==> config.mk <==
export PLATFORM = asap7
export DESIGN_NAME = gbsha_fir_driver
export DESIGN_NICKNAME = d
export VERILOG_FILES = /design/src/rtl/gbsha_fir_driver.sv
export SDC_FILE = /design/constraint.sdc
export NUM_CORES = 1
export LEC_CHECK = 0
export BUFFER_PORTS_ARGS = -buffer_cell BUFx2_ASAP7_75t_R
export CORE_AREA = 0.5 0.5 10.3 9.5
export CORNER = TC
export DETAILED_ROUTE_END_ITERATION = 8
export DIE_AREA = 0 0 10.8 10
export PLACE_DENSITY = 0.72
export SETUP_SLACK_MARGIN = 5.0
export SYNTH_ARGS = -nofsm -noshare
export SYNTH_HDL_FRONTEND = slang
export SYNTH_SLANG_ARGS = --single-unit
==> constraint.sdc <==
# times in ps, capacitances in fF
create_clock -name clk -period 725 [get_ports clk]
set_clock_uncertainty 20 [all_clocks]
set_input_delay 145 -clock clk [delete_from_list [all_inputs] [get_ports clk]]
set_output_delay 145 -clock clk [all_outputs]
set_load 1 [all_outputs]
==> src/rtl/gbsha_fir_driver.sv <==
// Sequencer for a 5-tap FIR pin interface: loads coefficients, then streams samples and returns tagged results.
// Latency 4 cycles from sample handshake to m_valid; s_ready only in STREAM, no backpressure on results.
module gbsha_fir_driver #(
    parameter int N_TAPS = 5,
    parameter int BW_in  = 6,
    parameter int BW_out = 8,
    parameter int LAT    = 4
) (
    input  logic              clk,
    input  logic              reset,
    input  logic              cfg_we,
    input  logic [2:0]        cfg_addr,
    input  logic [BW_in-1:0]  cfg_data,
    input  logic              start,
    input  logic              stop,
    input  logic              s_valid,
    output logic              s_ready,
    input  logic [BW_in-1:0]  s_data,
    output logic              fir_reset,
    output logic [BW_in-1:0]  fir_x,
    input  logic [BW_out-1:0] fir_y,
    output logic              m_valid,
    output logic [BW_out-1:0] m_data,
    output logic              busy,
    output logic              underrun
);

    localparam int CNT_MAX = (N_TAPS > LAT) ? N_TAPS : LAT;
    localparam int CNT_W   = $clog2(CNT_MAX);

    typedef enum logic [1:0] {
        IDLE,
        LOAD,
        STREAM,
        DRAIN
    } state_t;

    state_t             state;
    state_t             state_nxt;
    logic [CNT_W-1:0]   cnt;
    logic [CNT_W-1:0]   cnt_nxt;
    logic [BW_in-1:0]   x_nxt;
    logic               tag_in;
    logic               und_nxt;
    logic               accepted;
    logic               acc_nxt;
    logic [LAT-2:0]     tag_pipe;
    logic [BW_in-1:0]   coef [N_TAPS];
    logic               cfg_wr;

    assign s_ready = (state == STREAM);
    assign cfg_wr  = (state == IDLE) && !start && cfg_we && (int'(cfg_addr) < N_TAPS);

    always_ff @(posedge clk) begin
        if (reset) begin
            state <= IDLE;
        end else begin
            state <= state_nxt;
        end
    end

    // cnt counts down through the load (coefficient index) and drain phases
    always_comb begin
        state_nxt = state;
        cnt_nxt   = cnt;
        x_nxt     = '0;
        tag_in    = 1'b0;
        und_nxt   = underrun;
        acc_nxt   = accepted;
        unique case (state)
            IDLE: begin
                if (start) begin
                    state_nxt = LOAD;
                    cnt_nxt   = CNT_W'(N_TAPS - 1);
                    x_nxt     = coef[N_TAPS-1];
                    und_nxt   = 1'b0;
                    acc_nxt   = 1'b0;
                end
            end
            LOAD: begin
                if (cnt == '0) begin
                    state_nxt = STREAM;
                end else begin
                    cnt_nxt = cnt - CNT_W'(1);
                    x_nxt   = coef[cnt - CNT_W'(1)];
                end
            end
            STREAM: begin
                if (s_valid) begin
                    x_nxt   = s_data;
                    tag_in  = 1'b1;
                    acc_nxt = 1'b1;
                end else if (accepted) begin
                    und_nxt = 1'b1;
                end
                if (stop) begin
                    state_nxt = DRAIN;
                    cnt_nxt   = CNT_W'(LAT - 1);
                end
            end
            DRAIN: begin
                if (cnt == '0) begin
                    state_nxt = IDLE;
                end else begin
                    cnt_nxt = cnt - CNT_W'(1);
                end
            end
            default: state_nxt = IDLE;
        endcase
    end

    // tag_pipe mirrors the FIR pipeline so m_valid lines up with the captured fir_y
    always_ff @(posedge clk) begin
        if (reset) begin
            cnt       <= '0;
            fir_reset <= 1'b1;
            fir_x     <= '0;
            busy      <= 1'b0;
            underrun  <= 1'b0;
            accepted  <= 1'b0;
            tag_pipe  <= '0;
            m_valid   <= 1'b0;
            m_data    <= '0;
            for (int k = 0; k < N_TAPS; k++) begin
                coef[k] <= '0;
            end
        end else begin
            cnt       <= cnt_nxt;
            fir_reset <= (state_nxt == IDLE);
            fir_x     <= x_nxt;
            busy      <= (state_nxt != IDLE);
            underrun  <= und_nxt;
            accepted  <= acc_nxt;
            tag_pipe  <= {tag_pipe[LAT-3:0], tag_in};
            m_valid   <= tag_pipe[LAT-2];
            m_data    <= fir_y;
            if (cfg_wr) begin
                coef[cfg_addr] <= cfg_data;
            end
        end
    end

endmodule

==> asap7_excerpts/config.mk <==
# Excerpt of asap7/config.mk
# The design's config.mk overrides what is set with ?=.
export DONT_USE_CELLS          = *x1p*_ASAP7* *xp*_ASAP7*
export DONT_USE_CELLS          += SDF* ICG*
export PLACE_DENSITY ?= 0.60
export MIN_ROUTING_LAYER       ?= M2
export MIN_CLK_ROUTING_LAYER   ?= M4
export MAX_ROUTING_LAYER       ?= M7
==> asap7_excerpts/tech.lef <==
# Excerpt of asap7/lef/asap7_tech_1x_201209.lef
LAYER M1
  TYPE ROUTING ;
  DIRECTION VERTICAL ;
  PITCH 0.036 ;
  WIDTH 0.018 ;
END M1
LAYER M2
  TYPE ROUTING ;
  DIRECTION HORIZONTAL ;
  WIDTH 0.018 ;
  PITCH 0.045 0.036 ;
END M2
LAYER M3
  TYPE ROUTING ;
  DIRECTION VERTICAL ;
  PITCH 0.036 ;
  WIDTH 0.018 ;
END M3
LAYER M4
  TYPE ROUTING ;
  DIRECTION HORIZONTAL ;
  PITCH 0.048 ;
  WIDTH 0.024 ;
END M4
LAYER M5
  TYPE ROUTING ;
  DIRECTION VERTICAL ;
  PITCH 0.048 ;
  WIDTH 0.024 ;
END M5
LAYER M6
  TYPE ROUTING ;
  DIRECTION HORIZONTAL ;
  PITCH 0.064 ;
  WIDTH 0.032 ;
END M6
LAYER M7
  TYPE ROUTING ;
  DIRECTION VERTICAL ;
  PITCH 0.064 ;
  WIDTH 0.032 ;
  TYPE ROUTING ;
  DIRECTION VERTICAL ;
END M7
# Excerpt of asap7/lef/asap7sc7p5t_28_R_1x_220121a.lef
SITE asap7sc7p5t
  CLASS CORE ;
  SIZE 0.054 BY 0.270 ;
END asap7sc7p5t
==> asap7_excerpts/setRC.tcl <==
# Excerpt of asap7/setRC.tcl
# kohm/um and fF/um, for estimates until the routed wires are extracted.
set_layer_rc -layer M2 -resistance 4.62311E-02 -capacitance 1.84542E-01
set_layer_rc -layer M3 -resistance 3.63251E-02 -capacitance 1.53955E-01
set_layer_rc -layer M4 -resistance 2.03083E-02 -capacitance 1.89434E-01
set_layer_rc -layer M5 -resistance 1.93005E-02 -capacitance 1.71593E-01
set_layer_rc -layer M6 -resistance 1.18619E-02 -capacitance 1.76146E-01
set_layer_rc -layer M7 -resistance 1.25311E-02 -capacitance 1.47030E-01
set_wire_rc -signal -resistance 3.23151E-02 -capacitance 1.73323E-01
set_wire_rc -clock -resistance 5.13971E-02 -capacitance 1.44549E-01
==> asap7_excerpts/cells.lib <==
/* Excerpt of the cell library that the flow read, with its values unchanged. Cells: for some kinds
   of gate, the type with the most total area after synthesis (run 1). It also covers part of the
   worst setup path after layout (run 1). Delay tables are given for some arcs of that path. The
   other tables are samples, cut to their first index points. All files have the units and
   conditions of the first. Other cells, attributes and tables are omitted. */
/* asap7/lib/NLDM/asap7sc7p5t_AO_RVT_TT_nldm_211120.lib.gz */
library (asap7sc7p5t_AO_RVT_TT_nldm_211120) {
  delay_model : table_lookup;
  capacitive_load_unit (1,ff);
  leakage_power_unit : "1pW";
  time_unit : "1ps";
  voltage_unit : "1V";
  nom_temperature : 25;
  nom_voltage : 0.7;
  operating_conditions (PVT_0P7V_25C) {
    process : 1;
    temperature : 25;
    voltage : 0.7;
  }
  cell (AO21x1_ASAP7_75t_R) {
    area : 0.08748;
    leakage_power () {
      value : 121.333;
    }
    pin (Y) {
      direction : output;
      function : "(A1 * A2) + (B)";
    }
    pin (A1) {
      direction : input;
      capacitance : 0.556025;
      rise_capacitance : 0.556025;
      fall_capacitance : 0.547479;
    }
    pin (A2) {
      direction : input;
      capacitance : 0.57002;
      rise_capacitance : 0.57002;
      fall_capacitance : 0.56961;
    }
    pin (B) {
      direction : input;
      capacitance : 0.570737;
      rise_capacitance : 0.56451;
      fall_capacitance : 0.570737;
    }
  }
}
/* asap7/lib/NLDM/asap7sc7p5t_INVBUF_RVT_TT_nldm_220122.lib.gz */
library (asap7sc7p5t_INVBUF_RVT_TT_nldm_211120) {
  lu_table_template (delay_template_7x7_x1) {
    variable_1 : input_net_transition;
    variable_2 : total_output_net_capacitance;
  }
  cell (INVx1_ASAP7_75t_R) {
    area : 0.04374;
    leakage_power () {
      value : 51.1588;
    }
    pin (Y) {
      direction : output;
      function : "!A";
    }
    pin (A) {
      direction : input;
      capacitance : 0.619928;
      rise_capacitance : 0.619928;
      fall_capacitance : 0.619647;
    }
  }
  cell (INVx2_ASAP7_75t_R) {
    area : 0.05832;
    pin (Y) {
      direction : output;
      function : "!A";
      timing () {
        related_pin : "A";
        timing_sense : negative_unate;
        timing_type : combinational;
        cell_fall (delay_template_7x7_x1) {
          index_1 ("5, 10, 20, 40, 80, 160, 320");
          index_2 ("1.44, 2.88, 5.76, 11.52, 23.04, 46.08, 92.16");
          values ( \
            "5.72438, 8.12161, 12.8499, 22.1735, 40.862, 78.2716, 153.012", \
            "7.30973, 9.83937, 14.5092, 23.8839, 42.5137, 79.938, 154.639", \
            "9.59509, 12.9774, 18.1067, 27.4291, 46.1422, 83.5147, 158.124", \
            "12.5998, 17.2747, 24.2315, 34.7631, 53.3924, 90.5851, 165.239", \
            "16.4394, 22.9061, 32.6405, 46.77, 67.9027, 104.956, 179.416", \
            "21.1929, 30.1373, 43.4081, 62.7872, 91.71, 134.283, 208.809", \
            "26.7563, 38.9331, 57.5861, 84.5454, 124.127, 182.486, 267.653" \
          );
        }
      }
    }
    pin (A) {
      direction : input;
      capacitance : 1.19281;
      rise_capacitance : 1.19281;
      fall_capacitance : 1.19161;
    }
  }
}
/* asap7/lib/NLDM/asap7sc7p5t_OA_RVT_TT_nldm_211120.lib.gz */
library (asap7sc7p5t_OA_RVT_TT_nldm_211120) {
  cell (OA211x2_ASAP7_75t_R) {
    area : 0.11664;
    leakage_power () {
      value : 158.446;
    }
    pin (Y) {
      direction : output;
      function : "(A1 * B * C) + (A2 * B * C)";
    }
    pin (A1) {
      direction : input;
      capacitance : 0.488092;
      rise_capacitance : 0.483123;
      fall_capacitance : 0.488092;
    }
    pin (A2) {
      direction : input;
      capacitance : 0.516908;
      rise_capacitance : 0.516651;
      fall_capacitance : 0.516908;
    }
    pin (B) {
      direction : input;
      capacitance : 0.393812;
      rise_capacitance : 0.393812;
      fall_capacitance : 0.387549;
    }
    pin (C) {
      direction : input;
      capacitance : 0.404454;
      rise_capacitance : 0.404454;
      fall_capacitance : 0.395856;
    }
  }
}
/* asap7/lib/NLDM/asap7sc7p5t_SEQ_RVT_TT_nldm_220123.lib */
library (asap7sc7p5t_SEQ_RVT_TT_nldm_220123) {
  lu_table_template (delay_template_7x7) {
    variable_1 : input_net_transition;
    variable_2 : total_output_net_capacitance;
  }
  power_lut_template (passive_power_template_7x1) {
    variable_1 : input_transition_time;
  }
  cell (DFFHQNx1_ASAP7_75t_R) {
    area : 0.2916;
    leakage_power () {
      value : 229.737;
    }
    pin (QN) {
      direction : output;
      function : "IQN";
      timing () {
        related_pin : "CLK";
        timing_sense : non_unate;
        timing_type : rising_edge;
        cell_rise (delay_template_7x7) {
          index_1 ("5, 10, 20, 40, 80, 160, 320");
          index_2 ("0.72, 1.44, 2.88, 5.76, 11.52, 23.04, 46.08");
          values ( \
            "46.8856, 51.7585, 59.6949, 73.0025, 96.6372, 142.289, 233.065", \
            "48.6113, 53.4897, 61.4278, 74.7336, 98.3684, 144.016, 234.801", \
            "51.8696, 56.7494, 64.6866, 77.9935, 101.628, 147.28, 238.056", \
            "57.2704, 62.1524, 70.0953, 83.3979, 107.046, 152.682, 243.462", \
            "64.7174, 69.5804, 77.5282, 90.8352, 114.478, 160.117, 250.894", \
            "74.8327, 79.7006, 87.6505, 100.964, 124.6, 170.263, 261.046", \
            "88.0252, 92.9301, 100.866, 114.184, 137.832, 183.475, 274.383" \
          );
        }
      }
    }
    pin (CLK) {
      direction : input;
      capacitance : 0.474736;
      rise_capacitance : 0.474467;
      fall_capacitance : 0.474736;
      internal_power () {
        when : "(!D * !QN)";
        fall_power (passive_power_template_7x1) {
          index_1 ("5, 10");
          values ( \
            "0.573837, 0.570405" \
          );
        }
      }
    }
    pin (D) {
      direction : input;
      capacitance : 0.558822;
      rise_capacitance : 0.558822;
      fall_capacitance : 0.555706;
    }
    ff (IQN,IQNN) {
      clocked_on : "CLK";
      next_state : "!D";
    }
  }
}
/* asap7/lib/NLDM/asap7sc7p5t_SIMPLE_RVT_TT_nldm_211120.lib.gz */
library (asap7sc7p5t_SIMPLE_RVT_TT_nldm_211120) {
  cell (AND2x2_ASAP7_75t_R) {
    area : 0.08748;
    leakage_power () {
      value : 149.786;
    }
    pin (Y) {
      direction : output;
      function : "(A * B)";
    }
    pin (A) {
      direction : input;
      capacitance : 0.483326;
      rise_capacitance : 0.483326;
      fall_capacitance : 0.470103;
    }
    pin (B) {
      direction : input;
      capacitance : 0.526322;
      rise_capacitance : 0.526025;
      fall_capacitance : 0.526322;
    }
  }
}
# After elaboration in Yosys (flattened, before gate mapping)
# Memories as Yosys holds them, arrays and structs flattened.
# Index checks and enable logic that the tools add are counted.
[totals]
regBits = 27
latchBits = 0
ram_bits = 30
rom_bits = 0
in_bits = 29
output_inout_bits = 19
wordCells = 67
memories = 1
[mem_list]
columns = ["name", "depth", "width", "rd", "rd_ports_with_merged_regs", "write_ports", "line_no", "rtl"]
rows = [
  ["coef", 5, 6, 2, 0, 5, "48", "logic [BW_in-1:0] coef [N_TAPS];"],
]
[op_classes]
n_addsub = 1
n_mul = 0
div_mod_pow = 0
n_lt_le_gt_ge = 1
n_eq_ne = 9
n_shift = 0
mux = 28
n_bitwise = 1
n_reduce_logical = 15
[op_table]
columns = ["operator", "n"]
rows = [
  ["$mux 6", 4],
  ["$pmux 6 s3", 1],
  ["$mux 3", 4],
  ["$mux 1", 11],
  ["$ne 2x2->1 const B", 5],
  ["$pmux 3 s3", 1],
  ["$mux 2", 4],
  ["$pmux 2 s4", 1],
  ["$reduce_and 3->1", 2],
  ["$reduce_or 6->1", 1],
  ["$eq 2x2->1 const B", 2],
  ["$logic_not 2->1", 2],
  ["$pmux 1 s2", 2],
  ["$reduce_and 4->1", 1],
  ["$reduce_bool 2->1", 2],
  ["$reduce_or 2->1", 2],
  ["$logic_and 1x1->1", 3],
  ["$logic_not 3->1", 1],
  ["$lt 3x3->1 const B", 1],
  ["$sub 3x1->3 const B", 1],
  ["$eq 2x1->1 const B", 1],
  ["$ne 2x1->1 const B", 1],
  ["$logic_not 1->1", 1],
  ["$not 1->1", 1],
]

# Longest topological paths before layout
# Gate-level depths: netlist (run 1).
[logic_depth]
word_depth = 9
mapped_depth = 6
ltp_nobuf = 4

# Worst setup path after synthesis (run 1)
# Ideal clock, no wire load.
[synth_timing]
path_type = "input-to-reg"
from = "input port cfg_addr[1]"
to = "memory coef[0][2]"
setup_ps = 17.5
arrival_ps = 309.4
required_time_ps = 687.5
path_slack_ps = 378.2
path_stages = 6
cell_sequence = "BUFx6f -> OR2x2 -> OR5x1 -> BUFx6f -> OAI21x1 -> OA21x2"
[synth_lines]
columns = ["item", "line_no", "rtl"]
rows = [
  ["from (decl)", "12", "input logic [2:0] cfg_addr,"],
  ["to (decl)", "48", ""],
]

# Worst setup path after layout (run 1)
[layout_timing]
from = "register state[1]"
to = "output port s_ready"
[layout_between]
elab_chain_len = 1
[layout_rtl]
columns = ["item", "line_no", "rtl"]
rows = [
  ["from (decl)", "38", "state_t state;"],
  ["from (signal assigned)", "58", "state <= state_nxt;"],
  ["$eq 2x2->1", "51", "assign s_ready = (state == STREAM);"],
  ["to (decl)", "17", "output logic s_ready,"],
]
# Every way passes these cells.

# The excerpt's cells in the synthesized netlist (run 1)
[synth_cell_usage]
columns = ["cell", "n", "area_um2"]
rows = [
  ["DFFHQNx1", 57, 16.621],
  ["OA211x2", 32, 3.732],
  ["INVx1", 43, 1.881],
  ["AO21x1", 21, 1.837],
  ["AND2x2", 19, 1.662],
  ["INVx2", 1, 0.058],
  ["types not in the excerpt (22)", 144, 16.125],
  ["all cells", 317, 41.918],
]

# Cell delays on the worst setup path of the routed design (run 1)
# Extracted parasitics: loads include the wires, and delays are computed at the effective capacitance, not at the whole load.
[layout_launch]
path_type = "reg-to-output"
launch_clk_at_ps = 61.5
[layout_arcs]
columns = ["cell", "pins", "edges", "wire_delay_in_ps", "input_slew_ps", "fanout", "load_cap_fF", "arc_delay_ps"]
rows = [
  ["DFFHQNx1", "CLK to QN", "rise to rise", 0.0, 30.0, 10, 8.72, 92.3],
  ["INVx2", "A to Y", "rise to fall", 0.4, 89.3, 15, 11.65, 47.6],
  ["AND2x2", "A to Y", "fall to fall", 1.4, 60.2, 1, 0.60, 35.2],
  ["BUFx2", "A to Y", "fall to fall", 0.0, 11.0, 1, 1.12, 19.8],
]
[layout_capture]
arrival_ps = 258.2
required_time_ps = 560.0
path_slack_ps = 301.8

==> summary.md, run 1 <==
| Metric | Value |
|---|---|
| Largest buffer count on any clock path | 2 |
| Crit. End Element | primary output |
| Remaining max-slew budget at the tightest pin | 0.3581 |
| Clock tree from TritonCTS | built |
| Pin count of the biggest net entering global routing | 36 |
| Max Fanout on Critical Path | 15 |
| Xor and xnor fraction of the mapped netlist area | 0.003826 |
| Least setup slack across all paths after layout | 301.8 ps |
| Post-detailed-route wirelength per cell | 1.704 um |
| Most frequent cell after synthesis | DFFHQNx1 |
| Final worst path period share | 0.5838 |
| Routed vias | 2930 |
| Final-stage net count | 384 |
| Req. time, crit path | 560 ps |
| Leak | 43.86 nW |
| Flip-flop and latch area | 16.62 um2 |
| Drt drc | 0 |
| Most instantiated cells after synthesis | 57 x DFFHQNx1, 43 x INVx1, 32 x OA211x2 |
| Total power draw | 0.0002469 W |
| Main flop type after synthesis | DFFHQNx1 |
| Effective utilization at floorplan | 0.4840 |
| Net Count, Synth | 346 |
| Placer congestion estimate | 0.5776 |
| Maximum ir drop on the vdd rail | 0.001300 V |
| Simple-gate share of the synthesized area | 0.1631 |
| Congestion Overflow GR | 0 |
| Part of the Yosys area used for sequential elements | 0.3965 |
| Number of top-level design ports | 48 |
| Cell types occupying the most area after synthesis | DFFHQNx1 40%, OA211x2 8.9%, OA31x2 6.3% |
| Detail-routed via count per cell | 6.894 |
| H-tree depth | 3 |
| Total negative setup slack | 0 ps |
| Floorplan Core Area | 86.61 um2 |
| Adder-cell area share of the yosys netlist | 0 |
| First-iteration detailed-routing DRC count | 56 |
| Slowest cell on crit path | DFFHQNx1 |
| Number of gates resized after CTS | 0 |
| Peak Freq | 2.363 GHz |
| Floorplan die height | 10 um |
| Root buffer selected by CTS | BUFx2 |
| Count of buffers from port buffering | 47 |
| Cts bufs inserted | 9 |
| RSZ-0062 raised after global routing | false |
| Post-synth design cell area | 41.92 um2 |
| Post-synthesis register bit count | 57 |
| Worst Reg-to-Reg Cells | 4 |
| Data arrival time at the worst-slack endpoint | 258 ps |
| Die span in x | 10.80 um |
| Proportion of netlist area held by the largest area contributor | 0.3965 |
| Area growth from synthesis to final layout | 12.35% |
| Outcome | finished, final reports clean |
| Clk sinks | 57 |
| Number of fillers in the final layout | 481 |
| Share of flip-flops with an asynchronous set or reset after synthesis | 0 |
| Unique cell type count in the Yosys netlist | 28 |
| Detailed Routing Iterations Pass 1 | 4 |
| Final-report max-slew violation count | 0 |
| First-pass GRT wire length | 1.134 mm |
| Remaining antenna violation count after routing | 0 |
| Post-route core utilization | 0.5438 |
| # Post-CTS Setup Buffers | 0 |
| Cell-by-cell listing of the critical path | INVx2 -> AND2x2 -> BUFx2 |
| ANT cells | 0 |
| Area leader, netlist | DFFHQNx1 |
| Skew-Pair Late Insertion Delay | 62 ps |
| Compound-cell area share of the yosys netlist | 0.3430 |
| Cell count after synthesis | 317 |
| Hpwl dp | 525.9 um |
| Total count of hold-check failures in the final report | 0 |
| Kind of critical path | reg2out |
| Hold crit path type | reg2reg |
| Number of hold buffers added after CTS | 0 |
| Number of cells on the worst hold path | 1 |
| Slew of the pin with the lowest slew margin | 205.4 ps |
| Setup violators final | 0 |
| Fraction of final layout cells with drive strength greater than 1 | 0.4680 |
| Final period demand of the worst path | 423.2 ps |
| Pre-CTS setup slack | 258.6 ps |
| Total area of multi-input combinational cells | 21.37 um2 |
| Standard-cell rows | 33 |
| Overall track demand over capacity in global routing | 0.08544 |
| Dominant combinational cell family by area after synthesis | compound AO/OA/AOI/OAI gates |
| Average cell area after synthesis | 0.1322 um2 |
| Die Outline Area | 108.0 um2 |
| Power density over the cells | 5243 mW/mm2 |
| Post-CTS clock slew at the launch and capture registers of the worst setup and hold paths | 30 ps |
| Wire length reported by the detailed router | 724 um |
| Kind of launch point of the worst setup path | flip-flop |
| Highest cell delay on the worst timing path | 92 ps |
| Max-cap check violation count | 0 |
| Warnings from Yosys | 4 |
| Vias in the first global route | 2545 |
[layout make-up]
class	count	share of cell area
tap	66	0.04087
multi-input combinational	195	0.4539
timing repair buffer	48	0.07461
clock buffer	15	0.03653
inverter	44	0.04118
sequential	57	0.3529
[metal layers]
layer  GRT usage  routed length, um
M2        0.2137                296
M3        0.1502                326
M4       0.03484                 82
M5       0.02238                 19
M6             0                  0
M7             0                  0
[cell families after synthesis]
kind of cell    Yosys count
flops                    57
simple gates             75
xor+xnor                  1
compound gates          119
buf+inv                  65
[flip-flops by register name, indices dropped and copies added, names as in the netlist, 2 cells and up]
name / flops
coef: 30
state: 2
cnt: 3
fir_x: 6
tag_pipe: 3
m_data: 8
[path summary, 6_finish.rpt]
check	startpoint	end	slack, ps
min	tag_pipe[1]$_SDFF_PP0_	tag_pipe[2]$_SDFF_PP0_	25
min reg2reg	tag_pipe[1]$_SDFF_PP0_	tag_pipe[2]$_SDFF_PP0_	25
max reg2reg	state[0]$_SDFF_PP0_	coef[0][4]$_SDFFCE_PN0P_	400
max	state[1]$_SDFF_PP0_	s_ready	302
[worst max-delay path, delay by kind of cell, from the launching register on]
kind                   cells  cell delay, ps
buffers and inverters      2              67
flip-flops                 1              92
AND/OR/NAND/NOR            1              35
[cell usage in the layout, fill, tap and decap left out]
cell type,n
INVx2,1
BUFx24,1
AO32x1,7
OR2x2,9
OA22x2,6
BUFx4f,3
INVx1,43
NOR2x1,13
OA21x2,25
OR3x1,2
AO22x1,1
OAI21x1,12
BUFx3,1
XNOR2x2,1
AND3x1,2
OR4x1,2
BUFx2,57
NOR3x1,1
DFFHQNx1,57
OA211x2,32
OR5x1,3
AND4x1,6
AOI21x1,2
BUFx10,1
OA31x2,12
AND2x2,19
NAND2x1,18
AO21x1,21
AOI211x1,1
[per-stage QoR]
step	std cells	instance area, um2	hold slack [ps]
global route	425	47.09	26.03
floorplan	317	41.92	28.33
global placement	410	45.37	29.18
detailed placement	410	45.37	29.16
CTS	425	47.09	25.04
finish	425	47.09	24.64
[report_power, final]
part | internal, W | leakage, nW | switching, W
logic | 0.0000305 | 29.1 | 0.0000351
clock network | 0.0000405 | 2.11 | 0.0000329
registers | 0.000101 | 12.6 | 0.00000715
total | 0.000172 | 43.9 | 0.0000752
Power figures use the tool's default switching activity.
==> inputs of run 2 (changes only) <==
PLACE_DENSITY = 0.74   (was 0.72)
clock period = 355 ps   (was 725 ps; I/O delays follow)
==> summary.md, run 2 (synthesized netlist as in run 1, its figures left out) <==
| Metric | Value |
|---|---|
| Outcome | finished, final reports clean (unchanged) |
| Slew of the pin with the lowest slew margin | 122.0 ps (was 205.4 ps) |
| Peak Freq | 3.068 GHz |
| Peak-usage layer in the global routing report | M2 (unchanged) |
| Post-detailed-route wirelength per cell | 1.726 um (was 1.704 um) |
| Proportion of power drawn by flip-flops and latches | 0.449 (was 0.437) |
| Slack of the worst reg-to-reg path | 60 ps (was 400 ps) |
| Root buffer selected by CTS | BUFx2 (unchanged) |
| Largest buffer count on any clock path | 2 (unchanged) |
| Leak | 44.34 nW (was 43.86 nW) |
| Cts bufs inserted | 9 (unchanged) |
| # Post-CTS Setup Buffers | 0 (unchanged) |
| Detailed Routing Iterations Pass 1 | 2 (was 4) |
| Kind of launch point of the worst setup path | flip-flop (unchanged) |
| Routed vias | 2985 (was 2930) |
| Post-CTS clock slew at the launch and capture registers of the worst setup and hold paths | 27 ps (was 30 ps) |
| Crit. End Element | primary output (unchanged) |
| Setup violators final | 0 (unchanged) |
| Remaining antenna violation count after routing | 0 (unchanged) |
| Hpwl dp | 548 um (was 525.9 um) |
| Overall track demand over capacity in global routing | 0.09037 (was 0.08544) |
| Post-route core utilization | 0.5498 (was 0.5438) |
| Critical R2R Launch | state[1]$_SDFF_PP0_ (was state[0]$_SDFF_PP0_) |
| Leading cell types in the layout, fill and taps excluded | 65 x BUFx2, 56 x DFFHQNx1, 43 x INVx1 (was 57 x DFFHQNx1, 57 x BUFx2, 43 x INVx1) |
| Total negative setup slack | 0 ps (unchanged) |
| Placer congestion estimate | 0.5916 (was 0.5776) |
| Count of buffers from port buffering | 47 (unchanged) |
| Reg with most FFs | coef (unchanged) |
| Grt M2 use | 0.2270 (was 0.2137) |
| Fraction of final layout cells with drive strength greater than 1 | 0.4851 (was 0.4680) |
| H-tree depth | 3 (unchanged) |
| Number of top-level design ports | 48 (unchanged) |
| Clock network fraction of total power | 0.267 (was 0.297) |
| Area growth from synthesis to final layout | 13.60% (was 12.35%) |
| Routing usage on M3 | 0.1592 (was 0.1502) |
| Clk sinks | 57 (unchanged) |
| Detail-routed via count per cell | 6.862 (was 6.894) |
| Skew-Pair Late Insertion Delay | 61 ps (was 62 ps) |
| Dpl cells | 413 (was 410) |
| Final hold slack | 6.665 ps (was 24.64 ps) |
| Wire length reported by the detailed router | 751 um (was 724 um) |
| Total count of hold-check failures in the final report | 0 (unchanged) |
| Final worst path period share | 0.9181 |
| Clock tree from TritonCTS | built (unchanged) |
| Vias in the first global route | 2676 (was 2545) |
| Drt drc | 0 (unchanged) |
| Die Outline Area | 108.0 um2 (unchanged) |
| Worst flop-to-flop path endpoint | coef[3][3]$_SDFFCE_PN0P_ (was coef[0][4]$_SDFFCE_PN0P_) |
| Maximum ir drop on the vdd rail | 0.003259 V (was 0.001300 V) |
| Req. time, crit path | 264 ps (was 560 ps) |
| Most common cell after layout, fill and taps aside | BUFx2 |
| M4 GRT Util | 0.03484 (unchanged) |
| Final non-filler cell total | 435 (was 425) |
| Floorplan Core Area | 86.61 um2 (unchanged) |
| Net switching power | 0.0001554 W (was 0.00007515 W) |
| First-iteration detailed-routing DRC count | 53 (was 56) |
| Die span in x | 10.80 um (unchanged) |
| Endpoint of the worst hold-timing path | m_data[5]$_SDFF_PP0_ (was tag_pipe[2]$_SDFF_PP0_) |
| Largest registers ranked by flip-flop count | coef (30), m_data (8), fir_x (6) (unchanged) |
| Remaining max-slew budget at the tightest pin | 0.6188 (was 0.3581) |
| Combinational cell fraction of total power | 0.284 (was 0.266) |
| Congestion Overflow GR | 0 (unchanged) |
| RSZ-0062 raised after global routing | false (unchanged) |
| Max FFs per register | 30 (unchanged) |
| Hold crit path type | in2reg (was reg2reg) |
| Final period demand of the worst path | 325.9 ps |
| Pin count of the biggest net entering global routing | 34 (was 36) |
| Sw Ratio | 0.3174 (was 0.3044) |
| Max-cap check violation count | 0 (unchanged) |
| Standard-cell rows | 33 (unchanged) |
| Min-Delay Startpoint | fir_y[5] (was tag_pipe[1]$_SDFF_PP0_) |
| Internal power contribution | 0.0003341 W (was 0.0001717 W) |
| Power density over the cells | 10280 mW/mm2 (was 5243 mW/mm2) |
| Number of cells on the worst hold path | 2 (was 1) |
| Max Fanout on Critical Path | 15 (unchanged) |
| Floorplan die height | 10 um (unchanged) |
| Final-stage net count | 393 (was 384) |
| Number of fillers in the final layout | 460 (was 481) |
| Kind of critical path | reg2out (unchanged) |
| Worst Reg-to-Reg Cells | 4 (unchanged) |
| First-pass GRT wire length | 1.213 mm (was 1.134 mm) |
| Effective utilization at floorplan | 0.4840 (unchanged) |
| Data arrival time at the worst-slack endpoint | 235 ps (was 258 ps) |
| ANT cells | 0 (unchanged) |
| Final-report max-slew violation count | 0 (unchanged) |
run 2: cell types whose count changed in the layout (fill, tap and decap cells not counted), sizes merged:
| cell | previous run | this run |
|---|---|---|
| BUF | 63 | 72 |
| INV | 44 | 45 |
run 2: timing repair:
| action | CTS | global route |
|---|---|---|
| hold buffers | 0 | 6 |
| gates resized for setup | 0 | 1 |
| endpoints found under the setup margin | 0 | 1 |
| hold endpoints to repair | 0 | 6 |
run 2: per-stage QoR:
step / cell area, um2 / setup WS (ps) / total power, W
detailed placement: 45.69 / 43.69 / 0.0003644
finish: 47.62 / 29.09 / 0.0004895
floorplan: 41.92 / 82.16 / 0.0003492
global placement: 45.69 / 48.17 / 0.0003630
CTS: 47.17 / 11.11 / 0.0004887
global route: 47.62 / 16.93 / 0.0005035
run 2: how the worst max path moves through the flow:
stage,cells after the start,slack [ps],end,from
2_1_floorplan,6,82,coef[0][2]$_SDFFCE_PN0P_,cfg_addr[1]
3_3_place_gp,4,48,coef[3][3]$_SDFFCE_PN0P_,state[1]$_SDFF_PP0_
3_5_place_dp,4,44,coef[3][2]$_SDFFCE_PN0P_,state[1]$_SDFF_PP0_
4_1_cts,3,11,s_ready,state[1]$_SDFF_PP0_
5_1_grt,3,17,s_ready,state[1]$_SDFF_PP0_
6_report,3,29,s_ready,state[1]$_SDFF_PP0_
run 2: critical path, cell delays in order (launching register included):
cell      delay (ps)
DFFHQNx2          85
INVx2             42
AND2x2            28
BUFx2             18
run 2: final cells by class:
class | count | area (um2) | share of cell area
clock buffer | 15 | 1.400 | 0.02939
inverter | 44 | 1.939 | 0.04072
tap | 66 | 1.925 | 0.04042
timing repair buffer | 57 | 4.272 | 0.08971
clock inverter | 1 | 0.07290 | 0.001531
sequential | 57 | 16.64 | 0.3494
multi-input combinational | 195 | 21.37 | 0.4489
run 2: power groups by stage:
stage	sequential [W]	combinational (W)	clock [W]
CTS	0.000219	0.000138	0.000132
finish	0.000220	0.000139	0.000131
floorplan	0.000219	0.000130	0
global placement	0.000227	0.000136	0
detailed placement	0.000228	0.000137	0
global route	0.000221	0.000145	0.000137
run 2: layer usage:
metal  routed length [um]  vias to the layer above
M7                      0                        -
M6                      0                        0
M5                     18                        0
M4                     98                       30
M3                    335                      204
M2                    298                     1553
M1                      -                     1198
